==> src/rtl/seven_segment_scanner.sv <==
// Time-multiplexed seven-segment display driver: staged/shadowed hex value,
// per-slot anti-ghosting guard, optional leading-zero blanking, registered pins.
module seven_segment_scanner #(
  parameter int DIGITS         = 4,
  parameter int DIV            = 1024,
  parameter int GUARD          = 2,
  parameter int SEG_ACTIVE_LOW = 1,
  parameter int AN_ACTIVE_LOW  = 1
) (
  input  logic                  clk,
  input  logic                  rst,
  input  logic [4*DIGITS-1:0]   value,
  input  logic [DIGITS-1:0]     dp,
  input  logic                  load,
  input  logic                  blank_lz,
  output logic [6:0]            seg,
  output logic                  seg_dp,
  output logic [DIGITS-1:0]     an,
  output logic                  frame_done
);

  localparam int CNT_W = (DIV > 1) ? $clog2(DIV) : 1;
  localparam int IDX_W = (DIGITS > 1) ? $clog2(DIGITS) : 1;

  // XOR masks: applying them to an active-high pattern yields pin polarity,
  // and applying them to zero yields the "everything off" pin level.
  localparam logic [6:0]        SEG_MASK = (SEG_ACTIVE_LOW != 0) ? 7'h7F : 7'h00;
  localparam logic              DP_MASK  = (SEG_ACTIVE_LOW != 0);
  localparam logic [DIGITS-1:0] AN_MASK  = (AN_ACTIVE_LOW != 0) ? {DIGITS{1'b1}} : {DIGITS{1'b0}};

  logic [CNT_W-1:0]    r_cnt;
  logic [IDX_W-1:0]    r_idx;
  logic [4*DIGITS-1:0] r_stg_val;
  logic [DIGITS-1:0]   r_stg_dp;
  logic [4*DIGITS-1:0] r_shd_val;
  logic [DIGITS-1:0]   r_shd_dp;
  logic [6:0]          r_seg;
  logic                r_seg_dp;
  logic [DIGITS-1:0]   r_an;
  logic                r_frame_done;

  logic                w_slot_end;
  logic                w_frame_end;
  logic [DIGITS-1:0]   w_lz;
  logic [3:0]          w_nib;
  logic                w_dp;
  logic                w_blank;
  logic [6:0]          w_seg;
  logic [DIGITS-1:0]   w_an;

  function automatic logic [6:0] seg7_decode(input logic [3:0] n);
    case (n)
      4'h0: seg7_decode = 7'b0111111;
      4'h1: seg7_decode = 7'b0000110;
      4'h2: seg7_decode = 7'b1011011;
      4'h3: seg7_decode = 7'b1001111;
      4'h4: seg7_decode = 7'b1100110;
      4'h5: seg7_decode = 7'b1101101;
      4'h6: seg7_decode = 7'b1111101;
      4'h7: seg7_decode = 7'b0000111;
      4'h8: seg7_decode = 7'b1111111;
      4'h9: seg7_decode = 7'b1101111;
      4'hA: seg7_decode = 7'b1110111;
      4'hB: seg7_decode = 7'b1111100;
      4'hC: seg7_decode = 7'b0111001;
      4'hD: seg7_decode = 7'b1011110;
      4'hE: seg7_decode = 7'b1111001;
      default: seg7_decode = 7'b1110001;
    endcase
  endfunction

  assign w_slot_end  = (r_cnt == CNT_W'(DIV - 1));
  assign w_frame_end = w_slot_end && (r_idx == IDX_W'(DIGITS - 1));

  // NOTE: sequential state uses non-blocking assignments so every register
  // samples pre-edge values regardless of statement order.
  always_ff @(posedge clk or posedge rst) begin
    if (rst) begin
      r_cnt <= '0;
      r_idx <= '0;
    end else if (w_slot_end) begin
      r_cnt <= '0;
      r_idx <= (r_idx == IDX_W'(DIGITS - 1)) ? '0 : r_idx + 1'b1;
    end else begin
      r_cnt <= r_cnt + 1'b1;
    end
  end

  // Shadow only moves at frame end so a frame is never torn; a load on that
  // same edge bypasses staging.
  always_ff @(posedge clk or posedge rst) begin
    if (rst) begin
      r_stg_val <= '0;
      r_stg_dp  <= '0;
      r_shd_val <= '0;
      r_shd_dp  <= '0;
    end else begin
      if (load) begin
        r_stg_val <= value;
        r_stg_dp  <= dp;
      end
      if (w_frame_end) begin
        r_shd_val <= load ? value : r_stg_val;
        r_shd_dp  <= load ? dp    : r_stg_dp;
      end
    end
  end

  // w_lz[i]: shadow nibbles i..DIGITS-1 are all zero.
  // NOTE: every always_comb output gets a default first so no latch is inferred.
  always_comb begin
    w_lz = '0;
    w_lz[DIGITS-1] = (r_shd_val[4*DIGITS-1 -: 4] == 4'h0);
    for (int i = DIGITS - 2; i >= 0; i--) begin
      w_lz[i] = w_lz[i+1] && (r_shd_val[4*i +: 4] == 4'h0);
    end
  end

  always_comb begin
    w_nib   = 4'h0;
    w_dp    = 1'b0;
    w_blank = 1'b0;
    for (int i = 0; i < DIGITS; i++) begin
      if (r_idx == IDX_W'(i)) begin
        w_nib   = r_shd_val[4*i +: 4];
        w_dp    = r_shd_dp[i];
        w_blank = blank_lz && (i != 0) && w_lz[i];
      end
    end
  end

  assign w_seg = w_blank ? 7'b0000000 : seg7_decode(w_nib);
  assign w_an  = (r_cnt >= CNT_W'(GUARD)) ? (DIGITS'(1) << r_idx) : '0;

  always_ff @(posedge clk or posedge rst) begin
    if (rst) begin
      r_seg        <= SEG_MASK;
      r_seg_dp     <= DP_MASK;
      r_an         <= AN_MASK;
      r_frame_done <= 1'b0;
    end else begin
      r_seg        <= w_seg ^ SEG_MASK;
      r_seg_dp     <= w_dp ^ DP_MASK;
      r_an         <= w_an ^ AN_MASK;
      r_frame_done <= w_frame_end;
    end
  end

  assign seg        = r_seg;
  assign seg_dp     = r_seg_dp;
  assign an         = r_an;
  assign frame_done = r_frame_done;

endmodule
==> config.mk <==
export PLATFORM = ihp-sg13g2
export DESIGN_NAME = seven_segment_scanner
export DESIGN_NICKNAME = d
export VERILOG_FILES = /design/src/rtl/seven_segment_scanner.sv
export SDC_FILE = /design/constraint.sdc
export NUM_CORES = 1
export LEC_CHECK = 0
export BUFFER_PORTS_ARGS = -buffer_cell sg13g2_buf_4
export CAP_MARGIN = 10
export CORE_AREA = 18 18 147 137
export CTS_CLUSTER_DIAMETER = 120
export CTS_CLUSTER_SIZE = 6
export DETAILED_ROUTE_END_ITERATION = 16
export DIE_AREA = 0 0 165 155
export GPL_ROUTABILITY_DRIVEN = 1
export SYNTH_ARGS = -nofsm -noshare
export SYNTH_HDL_FRONTEND = slang
export SYNTH_SLANG_ARGS = --single-unit
==> constraint.sdc <==
create_clock -name clk -period 4.95 [get_ports clk]
set_clock_uncertainty 0.2 [all_clocks]
set_input_delay 0.99 -clock clk [delete_from_list [all_inputs] [get_ports clk]]
set_output_delay 0.99 -clock clk [all_outputs]
set_load 0.02 [all_outputs]
==> reports/results.md, run 1 <==
| Quantity | Value |
|---|---|
| Die width | 165 um |
| Routing usage on Metal4 | 0 |
| Critical path type | reg -> reg |
| Metal4 wire length | 75 um |
| Remaining max-slew budget at the tightest pin | 0.882 |
| Net switching fraction of the power | 0.145 |
| Tap Count | 0 |
| Internal power contribution | 987 uW |
| Final HPWL DP | 5400 um |
| Result of the run | complete, but fails checks |
| Hold WS | 78.0 ps |
| Die span in y | 155 um |
| Static leakage power | 0.602 uW |
| Critical path launch point type | flip-flop |
| TritonCTS buffer count | 17 |
| Post-CTS Repair Setup Buffers | 0 |
| Metal2 Wirelength | 3810 um |
| Proportion of power drawn by the clock network | 0.349 |
| Finished Layout Cells | 284 |
| Post-synth top area cell | dfrbpq_1 |
| H-tree levels | 4 |
| TritonCTS sink count | 65 |
| Metal2 Track Usage GR | 0.100 |
| Antenna violations before repair | 0 |
| Top area cells in the synthesized netlist | dfrbpq_1 (62%), mux2_1 (7.8%), mux2_2 (7.4%) |
| Area of the placeable core | 15100 um^2 |
| Global route overflow | 0 |
| Wire length reported by the detailed router | 7560 um |
| Mean cell area of the mapped netlist | 24.8 um^2 |
| GRT Overall Usage | 0.0436 |
| Number of detailed-routing iterations run before antenna repair | 4 |
| Required arrival time at the worst endpoint | 4960 ps |
| Crit path arrival time | 2030 ps |
| Actual transition at the worst max-transition pin | 297 ps |
| Clk root buf | buf_4 |
| Max-cap check violation count | 0 |
| Power share of the sequential group | 0.619 |
| Number of endpoints with negative hold slack in the final report | 0 |
| Number of placed cells counting well taps | 252 |
| Antenna Cells | 0 |
| TritonCTS clock tree | built |
| Final total negative setup slack | 0 ps |
| Routed Metal3 length | 3670 um |
| Worst path slowest cell | nor2b_2 |
| Clock Tree Buf Depth | 2 |
| HP Class | reg -> reg |
| Number of global-route vias before repair | 1949 |
| Netlist area before placement | 5130 um^2 |
| Busiest layer in global routing | Metal2 |
| Detail Route Antenna Nets | 0 |
| Pin count of the biggest net entering global routing | 17 |
| Drt drc | 0 |
| Fin crit period | 2020 ps |
| Final count of negative-setup-slack endpoints | 0 |
| Highest ir drop seen on vdd | 0.00131 V |
| Total power divided by cell area | 189 nW/um^2 |
| Count of final max-slew check failures | 0 |
| Synth top area share | 0.621 |
| Number of standard cells after synthesis | 207 |
| Layout cell share with drive strength beyond 1 | 0.261 |
| Most frequent CP cell | buf_1 |
| Hold bufs inserted after CTS | 0 |
| YS warnings | 1 |
| Ratio of final minimum period to clock period | 0.408 |
| Average wire per cell in the routed design | 26.6 um |
| First-pass GRT wire length | 12100 um |
| Net count after synthesis | 231 |
| Number of cell rows | 31 |
| Metal3 Resource Use GR | 0.0763 |
| Synth-to-layout area growth | 19.1% |
| Top achievable clock speed | 495 MHz |
| Net load switching power | 167 uW |
| Multi-input gate area in the final layout | 1690 um^2 |
| RSZ-0062 raised after global routing | false |
| Count of input and output buffers | 36 |
| Highest fanout seen on the critical path | 8 |
| Part of the Yosys area used for sequential elements | 0.621 |
| Via/cell ratio | 6.05 |
| Number of distinct library cells after synthesis | 26 |
| Cells resized by post-CTS repair | 0 |
| Final-layout fill cell count | 895 |
| Combinational group share of total power | 0.032 |
| Sequential Area | 3180 um^2 |
| Drt first-iter violations | 100 |
| Routed via count | 1717 |
| # nets final | 295 |
| Worst-skew pair later-pin latency | 330 ps |
| Delay of the slowest cell on the worst path | 300 ps |
| I/O pin cnt | 37 |
| Seq cells post-synth | 65 |
| Die footprint | 25600 um^2 |
| Violated checks | fanout limit |
| Category of the worst setup path capture point | flip-flop |
| Pins over their fanout limit | 1 |
| Last weighted congestion value of the routability-driven placer | 0.482 |
| Clk pin slew, worst setup/hold paths | 30 ps |
| Starting density of the core | 0.340 |
| Worst-path cell chain | nand4_1 > nor4_2 > nor2b_2 > buf_1 > buf_1 > mux2_1 |
state kept, by name, summed over array words and instances, names as in the netlist:
name	flops
r_shd_val	16
r_shd_dp	4
seg_dp	1
frame_done	1
an	4
r_stg_dp	4
r_idx	2
r_stg_val	16
r_cnt	10
seg	7
kinds of logic after synthesis:
logic type / share of synthesized area
mux: 0.189
xor+xnor: 0.0340
buf+inv: 0.0502
simple gates: 0.0711
flops: 0.621
compound gates: 0.0347
cells in the mapped netlist (all sizes together):
| library cell | count |
|---|---|
| a21o | 2 |
| a21oi | 2 |
| a221oi | 6 |
| a22oi | 1 |
| and3 | 2 |
| buf | 8 |
| dfrbpq | 65 |
| inv | 22 |
| mux2 | 41 |
| mux4 | 5 |
| nand2 | 7 |
| nand2b | 3 |
| nand3 | 3 |
| nand4 | 4 |
| nor2 | 8 |
| nor2b | 4 |
| nor3 | 3 |
| nor4 | 5 |
| o21ai | 4 |
| xnor2 | 8 |
| xor2 | 4 |
layout make-up:
| class | count | area share |
|---|---|---|
| clock buffer | 17 | 0.0642 |
| timing repair buffer | 53 | 0.106 |
| sequential | 65 | 0.521 |
| clock inverter | 15 | 0.0134 |
| inverter | 22 | 0.0196 |
| multi-input combinational | 112 | 0.276 |
layout by cell type (no fill, tap or decap):
cell and n:
dfrbpq_1 65, inv_1 37, buf_4 37, mux2_1 22, mux2_2 19, buf_1 17
buf_8 16, nor2_1 8, xnor2_1 8, nand2_1 7, a221oi_1 6, mux4_1 5
nand4_1 4, xor2_1 4, o21ai_1 4, nor4_1 4, nor3_1 3, nand3_1 3
nand2b_1 3, nor2b_1 3, a21oi_1 2, a21o_1 2, and3_1 2, nor4_2 1
nor2b_2 1, a22oi_1 1
metal layers:
layer,share of wire,vias up
Metal2,0.50,779
Metal1,-,917
Metal3,0.49,21
Metal5,0,-
Metal4,0.0099,0
stage by stage:
step	total power, uW	worst slack (ps)	utilization	instance area (um^2)
finish	1160	2930	0.405	6110
global route	1190	2690	0.405	6110
CTS	1170	2870	0.405	6110
detailed placement	759	2710	0.374	5640
global placement	759	2740	0.374	5640
floorplan	744	2410	-	5130
path summary, 6_finish.rpt:
kind | start | slack (ps) | to | cells after the start
max | r_cnt[1] | 2930 | r_shd_val[4] | 6
min | r_cnt[4] | 80 | r_cnt[4] | 1
max reg2reg | r_cnt[1] | 2930 | r_shd_val[4] | 6
min reg2reg | r_cnt[4] | 80 | r_cnt[4] | 1
max in group asynchronous | rst | 3060 | r_shd_val[10] | 5
min in group asynchronous | rst | 780 | r_cnt[4] | 2
critical path, delay by kind of cell, from the launching register on:
family / cells / cell delay, ps
AND/OR/NAND/NOR: 3 / 800
flip-flops: 1 / 230
multiplexers: 1 / 200
buffers and inverters: 2 / 470
power by group through the flow:
stage	Clock, uW	Combinational, uW	Sequential [uW]
finish	403	37.2	715
global route	438	41.4	715
CTS	414	38.3	715
detailed placement	0	37.8	721
global placement	0	37.9	721
floorplan	0	22.6	722
No activity file was read; power rests on OpenSTA's default activity.
==> inputs of run 2 (changes only) <==
clock period = 1.68 ns   (was 4.95 ns; I/O delays follow)
==> run 2 against run 1 <==
Effect of this change:
- the flow still finishes with violations (fanout limit)
- critical path depth decreased by 1
- register-to-register slack got worse by 2800 ps
- sequential share of layout area decreased by 0.48 points
- via count increased by 0.23%
- wire length decreased by 0.34%
- setup slack got worse by 2800 ps
- global-route usage decreased by 0.074 points
- clock power increased to 3.0 times the previous value
- first-iteration DRC count unchanged
- flip-flop and latch count unchanged
- largest cell class unchanged
==> reports/results.md, run 2 (synthesis gave the netlist of run 1 again) <==
| Quantity | Value | Delta |
|---|---|---|
| Tap Count | 0 | unchanged |
| Metal4 wire length | 24 um | -68% |
| Metal2 Wirelength | 3780 um | -0.97% |
| Final count of negative-setup-slack endpoints | 0 | unchanged |
| Final total negative setup slack | 0 ps | unchanged |
| Regs by FF count | r_shd_val: 16 flops, r_stg_val: 16 flops, r_cnt: 10 flops |  |
| Worst path slowest cell | dfrbpq_1 |  |
| Most frequent CP cell | buf_1 |  |
| HP Class | in -> reg |  |
| Drt first-iter violations | 100 | unchanged |
| Remaining max-slew budget at the tightest pin | 0.889 | +0.00770 |
| Count of input and output buffers | 36 | unchanged |
| Highest ir drop seen on vdd | 0.00616 V | +370% |
| Number of detailed-routing iterations run before antenna repair | 4 | unchanged |
| Metal2 Track Usage GR | 0.0950 | -0.00547 |
| Metal3 Resource Use GR | 0.0780 | +0.00167 |
| Crit path arrival time | 1580 ps | -450 ps |
| Leading cell type in the layout, fill and taps excluded | dfrbpq_1 |  |
| Pin count of the biggest net entering global routing | 17 | unchanged |
| Count of final max-slew check failures | 0 | unchanged |
| TritonCTS sink count | 65 | unchanged |
| Busiest layer in global routing | Metal2 |  |
| TritonCTS clock tree | built |  |
| Hold bufs inserted after CTS | 0 | unchanged |
| Clk root buf | buf_4 |  |
| GRT Overall Usage | 0.0429 | -0.000743 |
| Critical path launch point type | flip-flop |  |
| Number of cell rows | 31 | unchanged |
| Ratio of final minimum period to clock period | 0.936 | +0.528 |
| Post-CTS Repair Setup Buffers | 0 | unchanged |
| Average wire per cell in the routed design | 26.1 um | -2.1% |
| Actual transition at the worst max-transition pin | 277 ps | -19.3 ps |
| Drt drc | 0 | unchanged |
| Die footprint | 25600 um^2 | unchanged |
| Worst-skew pair later-pin latency | 330 ps | about the same |
| Starting density of the core | 0.340 | unchanged |
| Category of the worst setup path capture point | flip-flop |  |
| Cells resized by post-CTS repair | 0 | unchanged |
| RSZ-0062 raised after global routing | false |  |
| Worst slack, placed | 104 ps | -2600 ps |
| Routing usage on Metal4 | 0 | unchanged |
| Last weighted congestion value of the routability-driven placer | 0.472 | -2.1% |
| Clk pin slew, worst setup/hold paths | 30 ps | about the same |
| First-pass GRT wire length | 12100 um | about the same |
| Global route overflow | 0 | unchanged |
| Layout cell share with drive strength beyond 1 | 0.277 | +0.0163 |
| # nets final | 300 | +1.7% |
| I/O pin cnt | 37 | unchanged |
| Required arrival time at the worst endpoint | 1690 ps | -3270 ps |
| Detail Route Antenna Nets | 0 | unchanged |
| Antenna Cells | 0 | unchanged |
| Routed Metal3 length | 3730 um | +1.7% |
| Result of the run | complete, but fails checks |  |
| Violated checks | fanout limit |  |
| Critical path type | reg -> reg |  |
| Fin crit period | 1570 ps | -447 ps |
| Total power divided by cell area | 552 nW/um^2 | +190% |
| Wire length reported by the detailed router | 7530 um | -0.34% |
| Routed via count | 1721 | +0.23% |
| Antenna violations before repair | 0 | unchanged |
| Final worst setup slack | 108 ps | -2820 ps |
| Reg2Reg Setup Slack | 110 ps | -2820 ps |
| Clock Tree Buf Depth | 2 | unchanged |
| Top achievable clock speed | 636 MHz | +28% |
| Die span in y | 155 um | unchanged |
| Area of the placeable core | 15100 um^2 | unchanged |
| Max-cap check violation count | 0 | unchanged |
| Highest fanout seen on the critical path | 8 | unchanged |
| Hold WS | 29.6 ps | -48.5 ps |
| Delay of the slowest cell on the worst path | 290 ps | about the same |
| Number of global-route vias before repair | 1974 | +1.3% |
| Via/cell ratio | 5.96 | -1.5% |
| H-tree levels | 4 | unchanged |
| Die width | 165 um | unchanged |
| Synth-to-layout area growth | 20.2% |  |
| Pins over their fanout limit | 1 | unchanged |
| Util after Layout | 0.409 | +0.00373 |
| Static leakage power | 0.592 uW | -1.6% |
| TritonCTS buffer count | 17 | unchanged |
| Number of endpoints with negative hold slack in the final report | 0 | unchanged |
| Most used cells in the layout excluding fill and tap cells | dfrbpq_1 (65), buf_4 (37), inv_1 (36), mux2_1 (22), mux2_2 (19) |  |
| Worst-path cell chain | buf_1 > nand2_1 > nor2b_2 > buf_1 > mux2_1 |  |
| Final HPWL DP | 5450 um | +0.90% |
==> run 2: metal layers <==
layer,part of all wire,up-vias
Metal1,-,931
Metal2,0.50,784
Metal3,0.50,6
Metal4,0.0032,0
Metal5,0,-
==> run 2: worst paths after layout <==
check,to,depth (start not counted),from
setup reg to reg,r_shd_dp[2],5,r_idx[0]
hold reg to reg,r_cnt[4],1,r_cnt[4]
hold / removal,r_stg_val[8],2,value[8]
min in group asynchronous,seg[6],2,rst
setup / recovery,r_shd_dp[2],5,r_idx[0]
max in group asynchronous,r_shd_val[11],4,rst
==> run 2: report_power, final <==
group | internal (uW) | switching (uW) | total, uW
sequential | 2100 | 6.99 | 2110
clock | 742 | 443 | 1190
combinational | 68.3 | 45.9 | 114
==> run 2: layout make-up <==
class | count | area [um^2]
Fill cell | 927 | 8910
Sequential cell | 65 | 3180
Multi-Input combinational cell | 112 | 1690
Timing Repair Buffer | 58 | 700
Clock buffer | 17 | 392
Inverter | 22 | 122
Clock inverter | 15 | 81.6
==> run 2: stage by stage <==
stage / cells / area, um^2 / total power [uW]
final: 289 / 6170 / 3410
after detailed placement: 256 / 5680 / 2240
after global routing: 289 / 6170 / 3520
after floorplan: 207 / 5130 / 2190
after CTS: 288 / 6150 / 3430
after global placement: 256 / 5680 / 2240
==> run 2: worst max-delay path, delay by kind of cell (launching register included) <==
kind          cells  cell delay (ps)
mux               1              200
flops             1              290
simple gates      2              310
buf+inv           2              450
==> inputs of run 3 (changes only) <==
clock period = 1.7 ns   (was 1.68 ns; I/O delays follow)
==> run 3 against run 2 <==
Effect of this change:
- the run still ends with fanout limit unresolved
- cell count rose by 0.35%
- first-iteration DRC count is 12% higher
- worst hold slack worse by 2.5 ps
- highest routed layer unchanged
- critical path type unchanged
- sequential share of layout area decreased by 0.26 points
==> reports/results.md, run 3 (synthesis gave the netlist of run 1 again) <==
| Quantity | Value | Delta |
|---|---|---|
| Result of the run | complete, but fails checks |  |
| Violated checks | fanout limit |  |
| Final-layout fill cell count | 897 | -3.2% |
| TritonCTS sink count | 65 | unchanged |
| Number of detailed-routing iterations run before antenna repair | 4 | unchanged |
| Worst Hold Depth | 2 | unchanged |
| Fin crit period | 1530 ps | -38.7 ps |
| Starting density of the core | 0.340 | unchanged |
| Combinational group share of total power | 0.034 | about the same |
| Global route overflow | 0 | unchanged |
| Drt drc | 0 | unchanged |
| GRT Overall Usage | 0.0443 | +0.00137 |
| Clock Tree Buf Depth | 2 | unchanged |
| Max-cap check violation count | 0 | unchanged |
| Number of placed cells counting well taps | 256 | unchanged |
| Final total negative setup slack | 0 ps | unchanged |
| Static leakage power | 0.597 uW | +0.82% |
| Final HPWL DP | 5440 um | -0.19% |
| Highest fanout seen on the critical path | 6 | -2 |
| Layout cell share with drive strength beyond 1 | 0.276 | -0.000955 |
| Routed via count | 1743 | +1.3% |
| Category of the worst setup path capture point | flip-flop |  |
| Number of cells on the worst reg-to-reg path | 5 | unchanged |
| Post-CTS Repair Setup Buffers | 0 | unchanged |
| Critical path launch point type | flip-flop |  |
| Most used cells in the layout excluding fill and tap cells | dfrbpq_1 (65), buf_4 (37), inv_1 (36), mux2_1 (22), mux2_2 (19) |  |
| Clk pin slew, worst setup/hold paths | 30 ps | about the same |
| Last weighted congestion value of the routability-driven placer | 0.473 | +0.25% |
| I/O pin cnt | 37 | unchanged |
| Overall power consumption | 3370 uW | -0.97% |
| RSZ-0062 raised after global routing | false |  |
| H-tree levels | 4 | unchanged |
| Finished Layout Cells | 290 | +0.35% |
| Wire length reported by the detailed router | 7610 um | +1.0% |
| Util after Layout | 0.411 | +0.00205 |
| Clk root buf | buf_4 |  |
| Synth-to-layout area growth | 20.8% |  |
| Leading cell type in the layout, fill and taps excluded | dfrbpq_1 |  |
| Net switching fraction of the power | 0.146 | +0.000606 |
| Drt first-iter violations | 112 | +12% |
| Die span in y | 155 um | unchanged |
| Crit path arrival time | 1550 ps | -30 ps |
| Average wire per cell in the routed design | 26.2 um | +0.66% |
| Worst slack, placed | 133 ps | +28.9 ps |
| Tap Count | 0 | unchanged |
| TritonCTS buffer count | 17 | unchanged |
| Actual transition at the worst max-transition pin | 267 ps | -10.3 ps |
| Required arrival time at the worst endpoint | 1720 ps | +30 ps |
| Detail Route Antenna Nets | 0 | unchanged |
| HP Class | in -> reg |  |
| Ratio of final minimum period to clock period | 0.902 | -0.0338 |
| Worst-skew pair later-pin latency | 330 ps | about the same |
| Number of global-route vias before repair | 1912 | -3.1% |
| Pin count of the biggest net entering global routing | 17 | unchanged |
| Final worst setup slack | 167 ps | +58.7 ps |
| Internal power contribution | 2880 uW | -1.0% |
| Pins over their fanout limit | 1 | unchanged |
| Proportion of power drawn by the clock network | 0.348 | about the same |
| TritonCTS clock tree | built |  |
| Count of final max-slew check failures | 0 | unchanged |
| Remaining max-slew budget at the tightest pin | 0.893 | +0.00412 |
| Count of input and output buffers | 36 | unchanged |
| Total power divided by cell area | 544 nW/um^2 | -1.5% |
| Final count of negative-setup-slack endpoints | 0 | unchanged |
| Die footprint | 25600 um^2 | unchanged |
| Critical path type | reg -> reg |  |
| Top achievable clock speed | 652 MHz | +2.5% |
| Power share of the sequential group | 0.617 | about the same |
| Number of cell rows | 31 | unchanged |
| Highest ir drop seen on vdd | 0.00816 V | +33% |
| # nets final | 301 | +0.33% |
| Area of the placeable core | 15100 um^2 | unchanged |
| Net load switching power | 493 uW | -0.56% |
| Number of endpoints with negative hold slack in the final report | 0 | unchanged |
| Die width | 165 um | unchanged |
| First-pass GRT wire length | 12100 um | -0.12% |
| Regs by FF count | r_shd_val: 16 flops, r_stg_val: 16 flops, r_cnt: 10 flops |  |
| Antenna violations before repair | 0 | unchanged |
| Via/cell ratio | 6.01 | +0.93% |
| Antenna Cells | 0 | unchanged |
-- run 3: power by group through the flow --
stage	Clock, uW	Combinational (uW)	Sequential, uW
global route	1270	127	2080
floorplan	0	65.7	2100
CTS	1200	116	2080
global placement	0	115	2100
finish	1170	116	2080
detailed placement	0	114	2100
-- run 3: path summary, 6_finish.rpt --
| kind | from | to | slack [ps] |
|---|---|---|---|
| min | value[0] | r_stg_val[0] | 30 |
| min in group asynchronous | rst | seg[6] | 60 |
| min reg2reg | r_cnt[4] | r_cnt[4] | 90 |
| max reg2reg | r_cnt[1] | r_shd_dp[1] | 170 |
| max | r_cnt[1] | r_shd_dp[1] | 170 |
| max in group asynchronous | rst | r_shd_val[3] | 860 |
-- run 3: routing by layer --
metal | GRT usage | vias to the layer above | wire length (um)
Metal4 | 0 | 0 | 104
Metal1 | - | 930 | -
Metal5 | 0 | - | 0
Metal3 | 0.0766 | 25 | 3700
Metal2 | 0.103 | 788 | 3800
-- run 3: layout make-up --
class                           count  area (um^2)  share of cell area
Clock inverter                     15         81.6              0.0132
Multi-Input combinational cell    112         1690               0.272
Clock buffer                       17          392              0.0633
Inverter                           22          122              0.0196
Sequential cell                    65         3180               0.514
Timing Repair Buffer               59          731               0.118
-- run 3: worst max-delay path: stages, from the launching register on --
cell      delay [ps]
dfrbpq_1         230
nand4_1          180
nor4_2           210
nor2b_2          200
buf_1            200
mux2_1           200
-- run 3: timing repair --
item	in CTS	in global routing
endpoints found under the hold margin	0	2
hold buffers	0	2
resized for setup	0	1
endpoints found under the setup margin	0	7
-- run 3: per-stage QoR --
step | instance area (um^2) | hold WS (ps)
floorplan | 5130 | 60.5
global placement | 5690 | 78.1
detailed placement | 5690 | 73.1
CTS | 6160 | 11.6
global route | 6200 | 0.0105
finish | 6200 | 27.1
